**config.mk**
```make
export PLATFORM = asap7
export DESIGN_NAME = hazard_detect
export DESIGN_NICKNAME = d
export VERILOG_FILES = /design/src/rtl/hazard_detect_pkg.sv /design/src/rtl/hazard_dest_pipe.sv /design/src/rtl/hazard_detect.sv
export SDC_FILE = /design/constraint.sdc
export NUM_CORES = 1
export LEC_CHECK = 0
export BUFFER_PORTS_ARGS = -buffer_cell BUFx2_ASAP7_75t_R
export CAP_MARGIN = 5
export CORE_ASPECT_RATIO = 1.75
export CORE_MARGIN = 1
export CORE_UTILIZATION = 45
export CORNER = TC
export CTS_BUF_LIST = BUFx8_ASAP7_75t_R
export DETAILED_ROUTE_END_ITERATION = 6
export MAX_ROUTING_LAYER = M5
export PLACE_DENSITY_LB_ADDON = 0.15
export SLEW_MARGIN = 40
export SYNTH_ARGS = -nofsm -noshare
export SYNTH_HDL_FRONTEND = slang
export SYNTH_SLANG_ARGS = --single-unit
```
**constraint.sdc**
```tcl
# times in ps, capacitances in fF
create_clock -name clk -period 300 [get_ports clk]
set_input_delay 60 -clock clk [delete_from_list [all_inputs] [get_ports clk]]
set_output_delay 60 -clock clk [all_outputs]
set_load 2 [all_outputs]
```
**src/rtl/hazard_detect_pkg.sv**
```systemverilog
// Shared definitions for the decode-stage hazard detection unit:
// default widths, the branch opcode prefix, and the tracker entry layout.
package hazard_detect_pkg;

   localparam int unsigned AW          = 5;
   localparam int unsigned TRACK_DEPTH = 4;

   // Opcodes 6'h10..6'h13 are branches.
   localparam logic [3:0] BRANCH_PREFIX = 4'b0100;

   // One in-flight writer: destination register and whether it really writes.
   typedef struct packed {
      logic          valid;
      logic [AW-1:0] addr;
   } trk_entry_t;

   function automatic logic is_branch(input logic [3:0] op_hi);
      return op_hi == BRANCH_PREFIX;
   endfunction

endpackage

```
**src/rtl/hazard_dest_pipe.sv**
```systemverilog
// Destination tracker: a DEPTH-slot shift register of {valid, addr} for writers
// that have left decode, compared against both decode read ports.
// Ports:
//   clk, rst              clock, asynchronous active-low reset
//   push_valid, push_addr writer leaving decode this cycle
//   rd_addr1/2, rd_en1/2  decode-stage read ports
//   match_c               combinational: an enabled read hits a tracked writer
module hazard_dest_pipe #(
   parameter int unsigned DEPTH  = 4,
   parameter int unsigned ADDR_W = 5
) (
   input  logic              clk,
   input  logic              rst,
   input  logic              push_valid,
   input  logic [ADDR_W-1:0] push_addr,
   input  logic [ADDR_W-1:0] rd_addr1,
   input  logic              rd_en1,
   input  logic [ADDR_W-1:0] rd_addr2,
   input  logic              rd_en2,
   output logic              match_c
);
   import hazard_detect_pkg::*;

   trk_entry_t entries_q [DEPTH];
   trk_entry_t entries_d [DEPTH];

   // Shift: new writer enters slot 0, the oldest slot falls off the end.
   always_comb begin
      entries_d[0].valid = push_valid;
      entries_d[0].addr  = push_addr;
      for (int i = 1; i < DEPTH; i++) begin
         entries_d[i] = entries_q[i-1];
      end
   end

   always_ff @(posedge clk or negedge rst) begin
      if (!rst) begin
         for (int i = 0; i < DEPTH; i++) begin
            entries_q[i] <= '0;
         end
      end else begin
         for (int i = 0; i < DEPTH; i++) begin
            entries_q[i] <= entries_d[i];
         end
      end
   end

   // Only registered entries are compared, so an instruction never sees its own write.
   always_comb begin
      match_c = 1'b0;
      for (int i = 0; i < DEPTH; i++) begin
         if (entries_q[i].valid &&
             ((rd_en1 && (entries_q[i].addr == rd_addr1)) ||
              (rd_en2 && (entries_q[i].addr == rd_addr2)))) begin
            match_c = 1'b1;
         end
      end
   end

endmodule

```
**src/rtl/hazard_detect.sv**
```systemverilog
// Decode-stage hazard detection: RAW data hazards against in-flight writers and
// control hazards from call/return/branch held until fetch returns the clear.
// Ports:
//   clk, rst                          clock, asynchronous active-low reset
//   opcode                            decode opcode (branch decode only)
//   RegWrite, ALU_logic, and_add_imm  destination selection and write enable
//   load, pop_push, R_I_type_rs       present on the interface, not used
//   call, ret                         control-flow instructions in decode
//   R_type_rd, R_I_type_rt_rd         candidate destinations
//   rd_addr1/2, rd_en1/2              decode read ports
//   clr_call_haz/ret/branch           clear matching pending control hazard
//   data_hazard, control_hazard       combinational hazard outputs
module hazard_detect #(
   parameter int unsigned TRACK_DEPTH = hazard_detect_pkg::TRACK_DEPTH,
   parameter int unsigned AW          = hazard_detect_pkg::AW
) (
   input  logic          clk,
   input  logic          rst,
   input  logic [5:0]    opcode,
   input  logic          RegWrite,
   input  logic          ALU_logic,
   input  logic          load,
   input  logic          pop_push,
   input  logic          call,
   input  logic          ret,
   input  logic          and_add_imm,
   input  logic [AW-1:0] R_type_rd,
   input  logic [AW-1:0] R_I_type_rt_rd,
   input  logic [AW-1:0] R_I_type_rs,
   input  logic [AW-1:0] rd_addr1,
   input  logic [AW-1:0] rd_addr2,
   input  logic          rd_en1,
   input  logic          rd_en2,
   input  logic          clr_call_haz,
   input  logic          clr_ret_haz,
   input  logic          clr_branch_haz,
   output logic          data_hazard,
   output logic          control_hazard
);

   logic [AW-1:0] dest_c;
   logic          branch_c;
   logic          push_valid_c;
   logic          call_p_q, call_p_d;
   logic          ret_p_q,  ret_p_d;
   logic          br_p_q,   br_p_d;
   logic          unused_ok;

   always_comb unused_ok = ^{load, pop_push, R_I_type_rs, opcode[1:0]};

   // R-type register ALU ops write rd; immediates and everything else write rt.
   always_comb begin
      dest_c       = (ALU_logic && !and_add_imm) ? R_type_rd : R_I_type_rt_rd;
      branch_c     = hazard_detect_pkg::is_branch(opcode[5:2]);
      // A stalled or squashed decode slot becomes a bubble, not a tracked writer.
      push_valid_c = RegWrite & ~data_hazard & ~control_hazard;
   end

   // Pending control flags: a new set beats a simultaneous clear.
   always_comb begin
      call_p_d = call_p_q;
      ret_p_d  = ret_p_q;
      br_p_d   = br_p_q;
      if (call)              call_p_d = 1'b1;
      else if (clr_call_haz) call_p_d = 1'b0;
      if (ret)               ret_p_d  = 1'b1;
      else if (clr_ret_haz)  ret_p_d  = 1'b0;
      if (branch_c)            br_p_d = 1'b1;
      else if (clr_branch_haz) br_p_d = 1'b0;
   end

   always_ff @(posedge clk or negedge rst) begin
      if (!rst) begin
         call_p_q <= 1'b0;
         ret_p_q  <= 1'b0;
         br_p_q   <= 1'b0;
      end else begin
         call_p_q <= call_p_d;
         ret_p_q  <= ret_p_d;
         br_p_q   <= br_p_d;
      end
   end

   always_comb control_hazard = call | ret | branch_c | call_p_q | ret_p_q | br_p_q;

   hazard_dest_pipe #(
      .DEPTH  (TRACK_DEPTH),
      .ADDR_W (AW)
   ) u_dest_pipe (
      .clk        (clk),
      .rst        (rst),
      .push_valid (push_valid_c),
      .push_addr  (dest_c),
      .rd_addr1   (rd_addr1),
      .rd_en1     (rd_en1),
      .rd_addr2   (rd_addr2),
      .rd_en2     (rd_en2),
      .match_c    (data_hazard)
   );

endmodule

```
# After elaboration in Yosys (flattened, before gate mapping)
# Index checks and enable logic that the tools add are counted.
[op_classes]
n_eq_ne = 9
muxes = 11
bitwise_logic = 9
reduce_logical = 21
[op_table]
columns = ["op", "n"]
rows = [
  ["== test 5 bit", 8],
  ["logical AND 1 bit", 13],
  ["two-way mux 1 bit", 10],
  ["nonzero test 2 bit", 3],
  ["two-way mux 5 bit", 1],
  ["bitwise OR 1 bit", 5],
  ["== test 4 x 3 -> 1 bit, second input constant", 1],
  ["logical OR 1 bit", 4],
  ["AND 1 bit", 2],
  ["NOT 1 bit", 2],
  ["logical NOT 1 bit", 1],
]
[totals]
register_bits = 27
inputBits = 45
output_inout_bits = 2
elab_cells = 61

# Logic depth before layout (Yosys ltp)
# Gate-level depths: netlist (run 1).
[logic_depth]
ltp_word = 11
mapped_depth = 5
ltp_nobuf = 5

# Cells and area by module
# A second synthesis (run 1) with hierarchy kept.
[unflattened]
hier_cells = 131
area_unflattened_um2 = 21.855
[by_module_without_submodules]
columns = ["module", "n_inst", "cells_each", "area_per_inst_um2", "seq_area_each_um2"]
rows = [
  ["hazard_dest_pipe", 1, 104, 18.444, 9.098],
  ["hazard_detect", 1, 27, 3.412, 1.137],
]

# Worst setup path before layout (run 1)
# No wires, ideal clock.
[synth_path]
path_kind = "flip-flop to output port"
startpoint = "register u_dest_pipe.entries_q (netlist bit u_dest_pipe.entries_d[4])"
endpoint = "output data_hazard"
arrival_time_ps = 210.4
setup_slack_ps = 29.6
stages_incl_launch_ff = 5
n_path_buf = 0
cell_sequence = "DFFASRHQNx1 XOR2x1 OA211x2 AO22x1 OR4x2"
[synth_between]
elab_chain_len = 6
[synth_lines]
columns = ["item", "line", "text"]
rows = [
  ["start, declared", "hazard_dest_pipe.sv:24", "trk_entry_t entries_q [DEPTH];"],
  ["start signal, assigned by index", "hazard_dest_pipe.sv:43", "entries_q[i] <= entries_d[i];"],
  ["== test 5 bit, on equally long branches", "hazard_dest_pipe.sv:53, hazard_dest_pipe.sv:54", ""],
  ["logical AND 1 bit, on equally long branches", "hazard_dest_pipe.sv:53, hazard_dest_pipe.sv:54", ""],
  ["logical OR 1 bit *", "hazard_dest_pipe.sv:53", "((rd_en1 && (entries_q[i].addr == rd_addr1)) ||"],
  ["logical AND 1 bit *", "hazard_dest_pipe.sv:52", "if (entries_q[i].valid &&"],
  ["two-way mux 1 bit * (2 in series)", "hazard_dest_pipe.sv:52", ""],
  ["end, declared", "hazard_detect.sv:37", "output logic data_hazard,"],
]
# Mark *: on every way between the ends. The rest lies on a longest branch, timed or not.

# Worst setup path in the final report (run 1)
# Same ends and word-level chain as after synthesis.

==> metrics, run 1 <==
status finished, violations left; failing checks negative setup slack; pwr/cell area 7731 nW/µm²; Rows 33; WHS Path Cells 2; fin nets 247; H-tree levels 1; vias in the first global route 1459; Critical Path AT 277 ps; Yosys reg bits 27; unrepaired setup endpoints after global routing true; hold crit path type input pin to flop; Die ar. 81.16 µm²; placer congestion estimate 0.5410; largest area contributor in the netlist DFFASRHQNx1; CP Capture Type output pin; period utilisation layout 112.2%; Root Buffer BUFx8; maximum vdd ir drop 0.003901 V; Post-DP HPWL 326.2 µm; Num CTS Buffers 3; Remaining Overflow, GRT 0; Avg WL per Cell 1.382 µm; first-pass GRT wire length 619 µm; Via density 4.948; ANT cells 0; most instantiated cells after synthesis XOR2x2 (38), DFFASRHQNx1 (27), INVx1 (24); Filler cells 274; crit start category flop; initial core utilization 47.03%; synth top area cells DFFASRHQNx1 (47%), XOR2x2 (28%), AND3x1 (5.2%), INVx1 (4.8%), AND4x1 (3.8%); IO Count 47; FF-to-FF path depth 7; Placed Instances 263; Die Ht 11.19 µm; crit-path max cell delay 69 ps; fmax 2971 MHz; Sequential Area 10.24 µm²; CTS tree done; P&R area growth vs syn 30.34%; Most used DFF post-synth DFFASRHQNx1; CTS Hold Bufs 0; P_leak 0.01759 µW; synth unique cells 16; M2 WL 111 µm; Crit Path Class flop to output pin; Multi-input gate area 10.40 µm²; chip width 7.252 µm; DR iter-0 viols 42; GRT Overall Usage 8.024%; routed wl M4 20 µm; Port Buffers 37; Seq/Total Area, Yosys 47.11%; mapped cell area 21.72 µm²; Post-CTS Setup Inserts 0; CP max stage cell DFFASRHQNx1; Vias 1321; final std cells w/o fill 267; CTS clk-pin slew, worst paths 18 ps; Worst-Margin Slew 118.9 ps; top sig layer M5; M3 WL post-DR 219 µm; final setup margin -36.61 ps; ys async rst share 100.0%; Residual DRC 0; critical-path cell list BUFx3 -> XOR2x2 -> AND4x1 -> AO22x1 -> OR4x2 -> BUFx6f; CP max FO 2; Final Setup Violations 1; worst skew pair latency 46 ps; Slew Limit Headroom 62.84%; CTS Buffer Depth 2; drt pass-1 iters 2; clk sink count 27; DRT antenna net count 0; Mapped Cells 132; pin count of the biggest net entering global routing 28; Layout Skew 1.393 ps; core area 46.19 µm²; Max Cap Violations 0; most common cell in the netlist XOR2x2; Syn. warnings 1; DP Worst Slack -3.720 ps; share of cells above drive strength 1 41.79%; Final Hold Violating Endpoints 0; Slew Limit Fails 0; Tmin final 336.6 ps; post-synth top area share 47.11%; final wirelength 369 µm; CP required 240 ps; synthesized area per cell 0.1646 µm²
==> stage by stage <==
| step | TNS, ps | hold WS [ps] | power (µW) | util, % | area, µm² |
|---|---|---|---|---|---|
| 2_1_floorplan | 0 | 38.84 | 136.0 | - | 22.86 |
| 3_5_place_dp | -3.720 | 53.96 | 153.7 | 59.88 | 27.66 |
| 5_1_grt | -46.44 | 20.11 | 226.6 | 61.30 | 28.31 |
| 3_3_place_gp | -2.639 | 53.45 | 152.7 | 59.88 | 27.66 |
| 4_1_cts | -38.80 | 20.65 | 220.6 | 61.17 | 28.26 |
| 6_report | -36.61 | 20.60 | 218.9 | 61.30 | 28.31 |
==> cell families after synthesis <==
family	Yosys count	share of synthesized area, %
AOI/OAI and AO/OA	13	6.577
xor gates and xnor gates	39	28.86
buffers and inverters	24	4.832
DFF	27	47.11
other	1	0.2013
and+or+nand+nor	28	12.42
==> cells in the final DEF (no fill, tap or decap) <==
cell type	count
NOR2x2	1
XOR2x1	1
OR4x2	1
AO22x1	4
BUFx6f	1
INVx1	24
DFFASRHQNx1	27
TIEHIx1	27
OR4x1	1
OAI21x1	3
BUFx2	36
AND4x1	8
XOR2x2	38
AO21x1	5
INVx2	1
AND5x1	1
OA211x2	1
NAND2x1	3
BUFx3	2
BUFx8	3
AND3x1	13
==> sequential cells by signal, summed over array words and instances, names as in the netlist <==
register and cells:
u_dest_pipe.entries_q 6, br_p_q 1, ret_p_q 1, call_p_q 1
u_dest_pipe.entries_d 18
==> layout make-up <==
type | instances | share of cell area [%]
multi-input combinational | 80 | 36.71
sequential | 27 | 36.15
tap | 66 | 6.797
tie | 27 | 4.171
clock inverter | 1 | 0.2060
clock buffer | 3 | 1.854
inverter | 24 | 3.708
timing repair buffer | 39 | 10.40
==> per-layer routing <==
metal,global-route usage [%],vias to the layer above
M7,-,-
M2,10.56,705
M1,-,533
M4,1.636,17
M3,14.81,66
M6,-,0
M5,2.440,0
==> critical path: cells and delay by family (launching register included) <==
family	cells	cell delay (ps)
AOI/OAI and AO/OA	1	26
DFF	1	69
xor gates and xnor gates	1	26
buffers and inverters	2	49
and+or+nand+nor	2	60
==> final timing paths <==
check                                           from                   endpoint  slack, ps
setup / recovery            u_dest_pipe.entries_d[4]                data_hazard        -37
hold / removal                          clr_call_haz                   call_p_q         21
setup reg to reg            u_dest_pipe.entries_d[4]  u_dest_pipe.entries_d[17]         42
hold reg to reg            u_dest_pipe.entries_d[11]   u_dest_pipe.entries_d[5]         52
max in group asynchronous                        rst   u_dest_pipe.entries_q[1]        243
min in group asynchronous                        rst                    ret_p_q         28
==> timing repair <==
action	4_1_cts	5_1_grt
resized for setup	1	1
pin swaps	1	0
hold endpoints to repair	0	0
endpoints found under the setup margin	1	1
==> power by group <==
group	switching, µW	internal, µW	total (µW)
Clock	32.5	35.1	67.7
Combinational	20.5	34.8	55.3
Sequential	7.69	88.3	95.9
Total	60.7	158	219
Note: power is estimated with default switching activity, not from simulation.
==> inputs of run 2 (changes only) <==
Settings changed: CORE_MARGIN 1 to 2, TNS_END_PERCENT from default to 5.
==> metrics, run 2 (synthesis gave the netlist of run 1 again) <==
status finished, violations left; failing checks negative setup slack; core area 46.19 µm² (unchanged); GRT Overall Usage 5.668% (-2.4 points); Root Buffer BUFx8; DP Area 27.66 µm² (unchanged); DP Worst Slack -4.017 ps (-0.2969 ps); placer congestion estimate 0.5791 (+7.0%); initial core utilization 47.03% (unchanged); crit path from u_dest_pipe.entries_d[4]; Port Buffers 37 (unchanged); hold crit path type input pin to flop; DRT antenna net count 0 (unchanged); vias in the first global route 1475 (+1.1%); Slew Limit Headroom 63.69% (+0.85 points); clk sink count 27 (unchanged); pwr/cell area 7745 nW/µm² (+0.19%); worst skew pair latency 46 ps (about the same); maximum vdd ir drop 0.003890 V (-0.28%); crit path to data_hazard; Avg WL per Cell 1.562 µm (+13%); Critical Path AT 274 ps (-2 ps); chip width 9.252 µm (+28%); fin nets 247 (unchanged); CTS tree done; fmax 2993 MHz (+0.74%); RR Endpoint u_dest_pipe.entries_d[17]; CP max FO 2 (unchanged); CTS Hold Bufs 0 (unchanged); Die Ht 13.19 µm (+18%); design area 28.31 µm² (unchanged); commonest cells after routing, fill and taps aside XOR2x2 (38), BUFx2 (36), DFFASRHQNx1 (27), TIEHIx1 (27), INVx1 (24); CP required 240 ps (about the same); IO Count 47 (unchanged); CP Capture Type output pin; Slew Limit Fails 0 (unchanged); pin count of the biggest net entering global routing 28 (unchanged); Multi-input gate area 10.40 µm² (unchanged); DR iter-0 viols 16 (-62%); Rows 33 (unchanged); Reg2Reg Setup Slack 45 ps (+3 ps); Worst-Margin Slew 116.2 ps (-2.713 ps); worst reg2reg path startpoint u_dest_pipe.entries_d[4]; Sequential Area 10.24 µm² (unchanged); crit start category flop; Max Cap Violations 0 (unchanged); Crit Path Class flop to output pin; max reg flops 18 (unchanged); Via density 5.004 (+1.1%); final wirelength 417 µm (+13%); P&R area growth vs syn 30.34% (unchanged); drt pass-1 iters 2 (unchanged); Final Hold Violating Endpoints 0 (unchanged); first-pass GRT wire length 669 µm (+8.1%); Post-DP HPWL 372.7 µm (+14%); FF-to-FF path depth 7 (unchanged); unrepaired setup endpoints after global routing true; Num CTS Buffers 3 (unchanged); Layout Skew 0.9891 ps (-0.4039 ps); P_leak 0.01759 µW (unchanged); CTS Buffer Depth 2 (unchanged); Filler cells 277 (+1.1%); H-tree levels 1 (unchanged); ANT cells 0 (unchanged); final hold slack 20.54 ps (-0.06510 ps); Tot Pwr 219.3 µW (+0.19%); period utilisation layout 111.4% (-0.82 points); share of cells above drive strength 1 41.79% (unchanged); Final Setup Violations 1 (unchanged); Remaining Overflow, GRT 0 (unchanged); CTS clk-pin slew, worst paths 19 ps (about the same); final setup margin -34.15 ps (+2.461 ps); Die ar. 122.0 µm² (+50%); Post-CTS Setup Inserts 0 (unchanged); Residual DRC 0 (unchanged); Tmin final 334.1 ps (-2.461 ps); commonest non-fill, non-tap cell in the layout XOR2x2; Vias 1336 (+1.1%)
[run 2: cell counts in the layout (fill, tap and decap cells not counted)]
Identical to the previous run, type by type.
[run 2: layer usage]
metal  wire length, µm  GRT usage [%]
M7                   0              -
M2                 113          6.507
M6                   0              -
M5                  28          2.579
M4                  44          2.227
M3                 230          9.808
[run 2: worst min-delay path by stage]
stage	startpoint	endpoint	depth (start not counted)
global placement	u_dest_pipe.entries_d[17]	u_dest_pipe.entries_d[11]	1
CTS	clr_call_haz	call_p_q	2
finish	clr_call_haz	call_p_q	2
detailed placement	u_dest_pipe.entries_d[11]	u_dest_pipe.entries_d[5]	1
global route	clr_call_haz	call_p_q	2
floorplan	rst	br_p_q	0
[run 2: area by class of cell]
cell class | instances | area share [%]
clock buffers | 3 | 1.854
clock inverters | 1 | 0.2060
inverters | 24 | 3.708
multi-input cells | 80 | 36.71
flip-flops and latches | 27 | 36.15
well taps | 66 | 6.797
tie cells | 27 | 4.171
repair buffers | 39 | 10.40
[run 2: through the flow]
stage	cells	setup TNS [ps]	util, %
2_1_floorplan	158	0	-
3_3_place_gp	263	-3.018	59.88
3_5_place_dp	263	-4.017	59.88
4_1_cts	267	-36.18	61.17
5_1_grt	267	-41.22	61.30
6_report	267	-34.15	61.30
[run 2: what timing repair did]
item	CTS	global route
pin swaps	1	0
endpoints found under the setup margin	1	1
gates resized for setup	1	1
[run 2: critical path, cell delays in order, from the launching register on]
cell and delay, ps:
DFFASRHQNx1 68, BUFx3 27, XOR2x2 26, AND4x1 15, AO22x1 26, OR4x2 44, BUFx6f 21
[run 2: power by group]
| part | internal [µW] | switching, µW |
|---|---|---|
| combinational | 34.8 | 20.7 |
| sequential | 88.2 | 7.62 |
| clock | 35.1 | 32.8 |
==> inputs of run 3 (changes only) <==
Settings changed: CORE_ASPECT_RATIO 1.75 to 1.25.
==> metrics, run 3 (synthesis gave the netlist of run 1 again) <==
CTS Hold Bufs 0 (unchanged); Critical Path AT 275 ps (about the same); pin count of the biggest net entering global routing 28 (unchanged); Slew Limit Fails 0 (unchanged); Vias 1351 (+1.1%); Avg WL per Cell 1.595 µm (+2.1%); CP max FO 2 (unchanged); fin nets 247 (unchanged); critical-path cell list BUFx3 -> XOR2x2 -> AND4x1 -> AO22x2 -> OR4x2 -> BUFx6f; GRT Overall Usage 5.668% (about the same); period utilisation layout 111.6% (+0.24 points); failing checks negative setup slack; Die Ht 11.77 µm (-11%); Layout Skew 2.117 ps (+1.128 ps); Post-CTS Setup Inserts 0 (unchanged); CTS clk-pin slew, worst paths 17 ps (about the same); maximum vdd ir drop 0.002001 V (-49%); ANT cells 0 (unchanged); crit-path max cell delay 68 ps (about the same); fmax 2986 MHz (-0.21%); Port Buffers 37 (unchanged); Crit Path Class flop to output pin; DRT antenna net count 0 (unchanged); hold crit path type input pin to flop; CP max stage cell DFFASRHQNx1; P&R area growth vs syn 28.99%; worst skew pair latency 46 ps (about the same); unrepaired setup endpoints after global routing true; IO Count 47 (unchanged); Die ar. 120.2 µm² (-1.5%); placer congestion estimate 0.6781 (+17%); status finished, violations left; share of cells above drive strength 1 41.79% (unchanged); commonest non-fill, non-tap cell in the layout XOR2x2; DP Worst Slack -4.644 ps (-0.6265 ps); CP required 240 ps (about the same); P_leak 0.01764 µW (+0.24%); Tmin final 334.9 ps (+0.7095 ps); clk sink count 27 (unchanged); DR iter-0 viols 25 (+9); drt pass-1 iters 4 (+2); final setup margin -34.86 ps (-0.7095 ps); Slew Limit Headroom 62.14% (-1.5 points); CTS tree done; Root Buffer BUFx8; CP Capture Type output pin; final wirelength 410 µm (-1.7%); Post-DP HPWL 357.1 µm (-4.2%); Rows 28 (-15%); H-tree levels 1 (unchanged); Max Cap Violations 0 (unchanged); chip width 10.21 µm (+10%); Final Hold Violating Endpoints 0 (unchanged); pwr/cell area 7752 nW/µm² (about the same); Worst-Margin Slew 121.1 ps (+4.948 ps); Num CTS Buffers 3 (unchanged); first-pass GRT wire length 636 µm (-4.9%); Residual DRC 0 (unchanged); commonest cells after routing, fill and taps aside XOR2x2 (38), BUFx2 (36), DFFASRHQNx1 (27), TIEHIx1 (27), INVx1 (25); Via density 5.257 (+5.1%); initial core utilization 46.68% (-0.35 points); vias in the first global route 1395 (-5.4%); crit start category flop; CTS Buffer Depth 2 (unchanged); core area 46.54 µm² (+0.76%); max reg flops 18 (unchanged); Remaining Overflow, GRT 0 (unchanged); Final Setup Violations 1 (unchanged); final hold slack 21.83 ps (+1.291 ps)
-- run 3: changes by cell type in the layout (fill, tap and decap cells not counted) --
cell    delta
AO22x1     -1
AO22x2     +1
INVx1      +1
INVx2      -1
-- run 3: where the power goes --
| group | switching (µW) | internal (µW) |
|---|---|---|
| clock | 30.8 | 34.9 |
| combinational | 20.8 | 34.8 |
| sequential | 7.76 | 88.3 |
| total | 59.3 | 158 |
-- run 3: repair_timing --
item	4_1_cts	5_1_grt
pin swaps	1	0
gates resized for setup	1	2
endpoints found under the setup margin	1	1
-- run 3: routing by layer --
layer  part of all wire (%)  vias to the layer above  wire length (µm)  global-route usage (%)
M2                       32                      726               131                   7.401
M7                        0                        -                 0                       -
M1                        -                      533                 -                       -
M3                       51                       75               209                   9.203
M4                       10                       17                41                   2.419
M6                        0                        0                 0                       -
M5                      6.6                        0                27                   2.211
-- run 3: cell type report --
class,count,area [µm²]
inverters,24,1.050
clock buffers,3,0.5249
well taps,56,1.633
multi-input cells,80,10.41
repair buffers,39,2.945
fillers,264,18.52
clock inverters,1,0.04374
tie cells,27,1.181
flip-flops and latches,27,10.24
-- run 3: critical path, delay by kind of cell (launching register included) --
family                    cells  cell delay, ps
buffers and inverters         2              48
and+or+nand+nor               2              60
DFF                           1              68
xor gates and xnor gates      1              26
AOI/OAI and AO/OA             1              26
-- run 3: worst paths after layout --
check	startpoint	endpoint	slack [ps]	cells past startpoint
setup / recovery	u_dest_pipe.entries_d[4]	data_hazard	-35	6
hold / removal	clr_call_haz	call_p_q	22	2
setup reg to reg	u_dest_pipe.entries_d[4]	u_dest_pipe.entries_d[17]	43	7
hold reg to reg	u_dest_pipe.entries_d[11]	u_dest_pipe.entries_d[5]	53	1
max in group asynchronous	rst	u_dest_pipe.entries_d[2]	242	1
min in group asynchronous	rst	u_dest_pipe.entries_q[5]	28	1
-- run 3: metrics by stage --
step / util [%] / instance area (µm²) / power [µW] / cells / TNS, ps
after floorplan: - / 22.86 / 136.0 / 158 / 0
after global placement: 58.80 / 27.37 / 152.4 / 253 / -2.868
after detailed placement: 58.80 / 27.37 / 153.6 / 253 / -4.644
after CTS: 60.06 / 27.95 / 219.0 / 257 / -36.79
after global routing: 60.21 / 28.02 / 224.7 / 257 / -41.17
final: 60.21 / 28.02 / 217.2 / 257 / -34.86
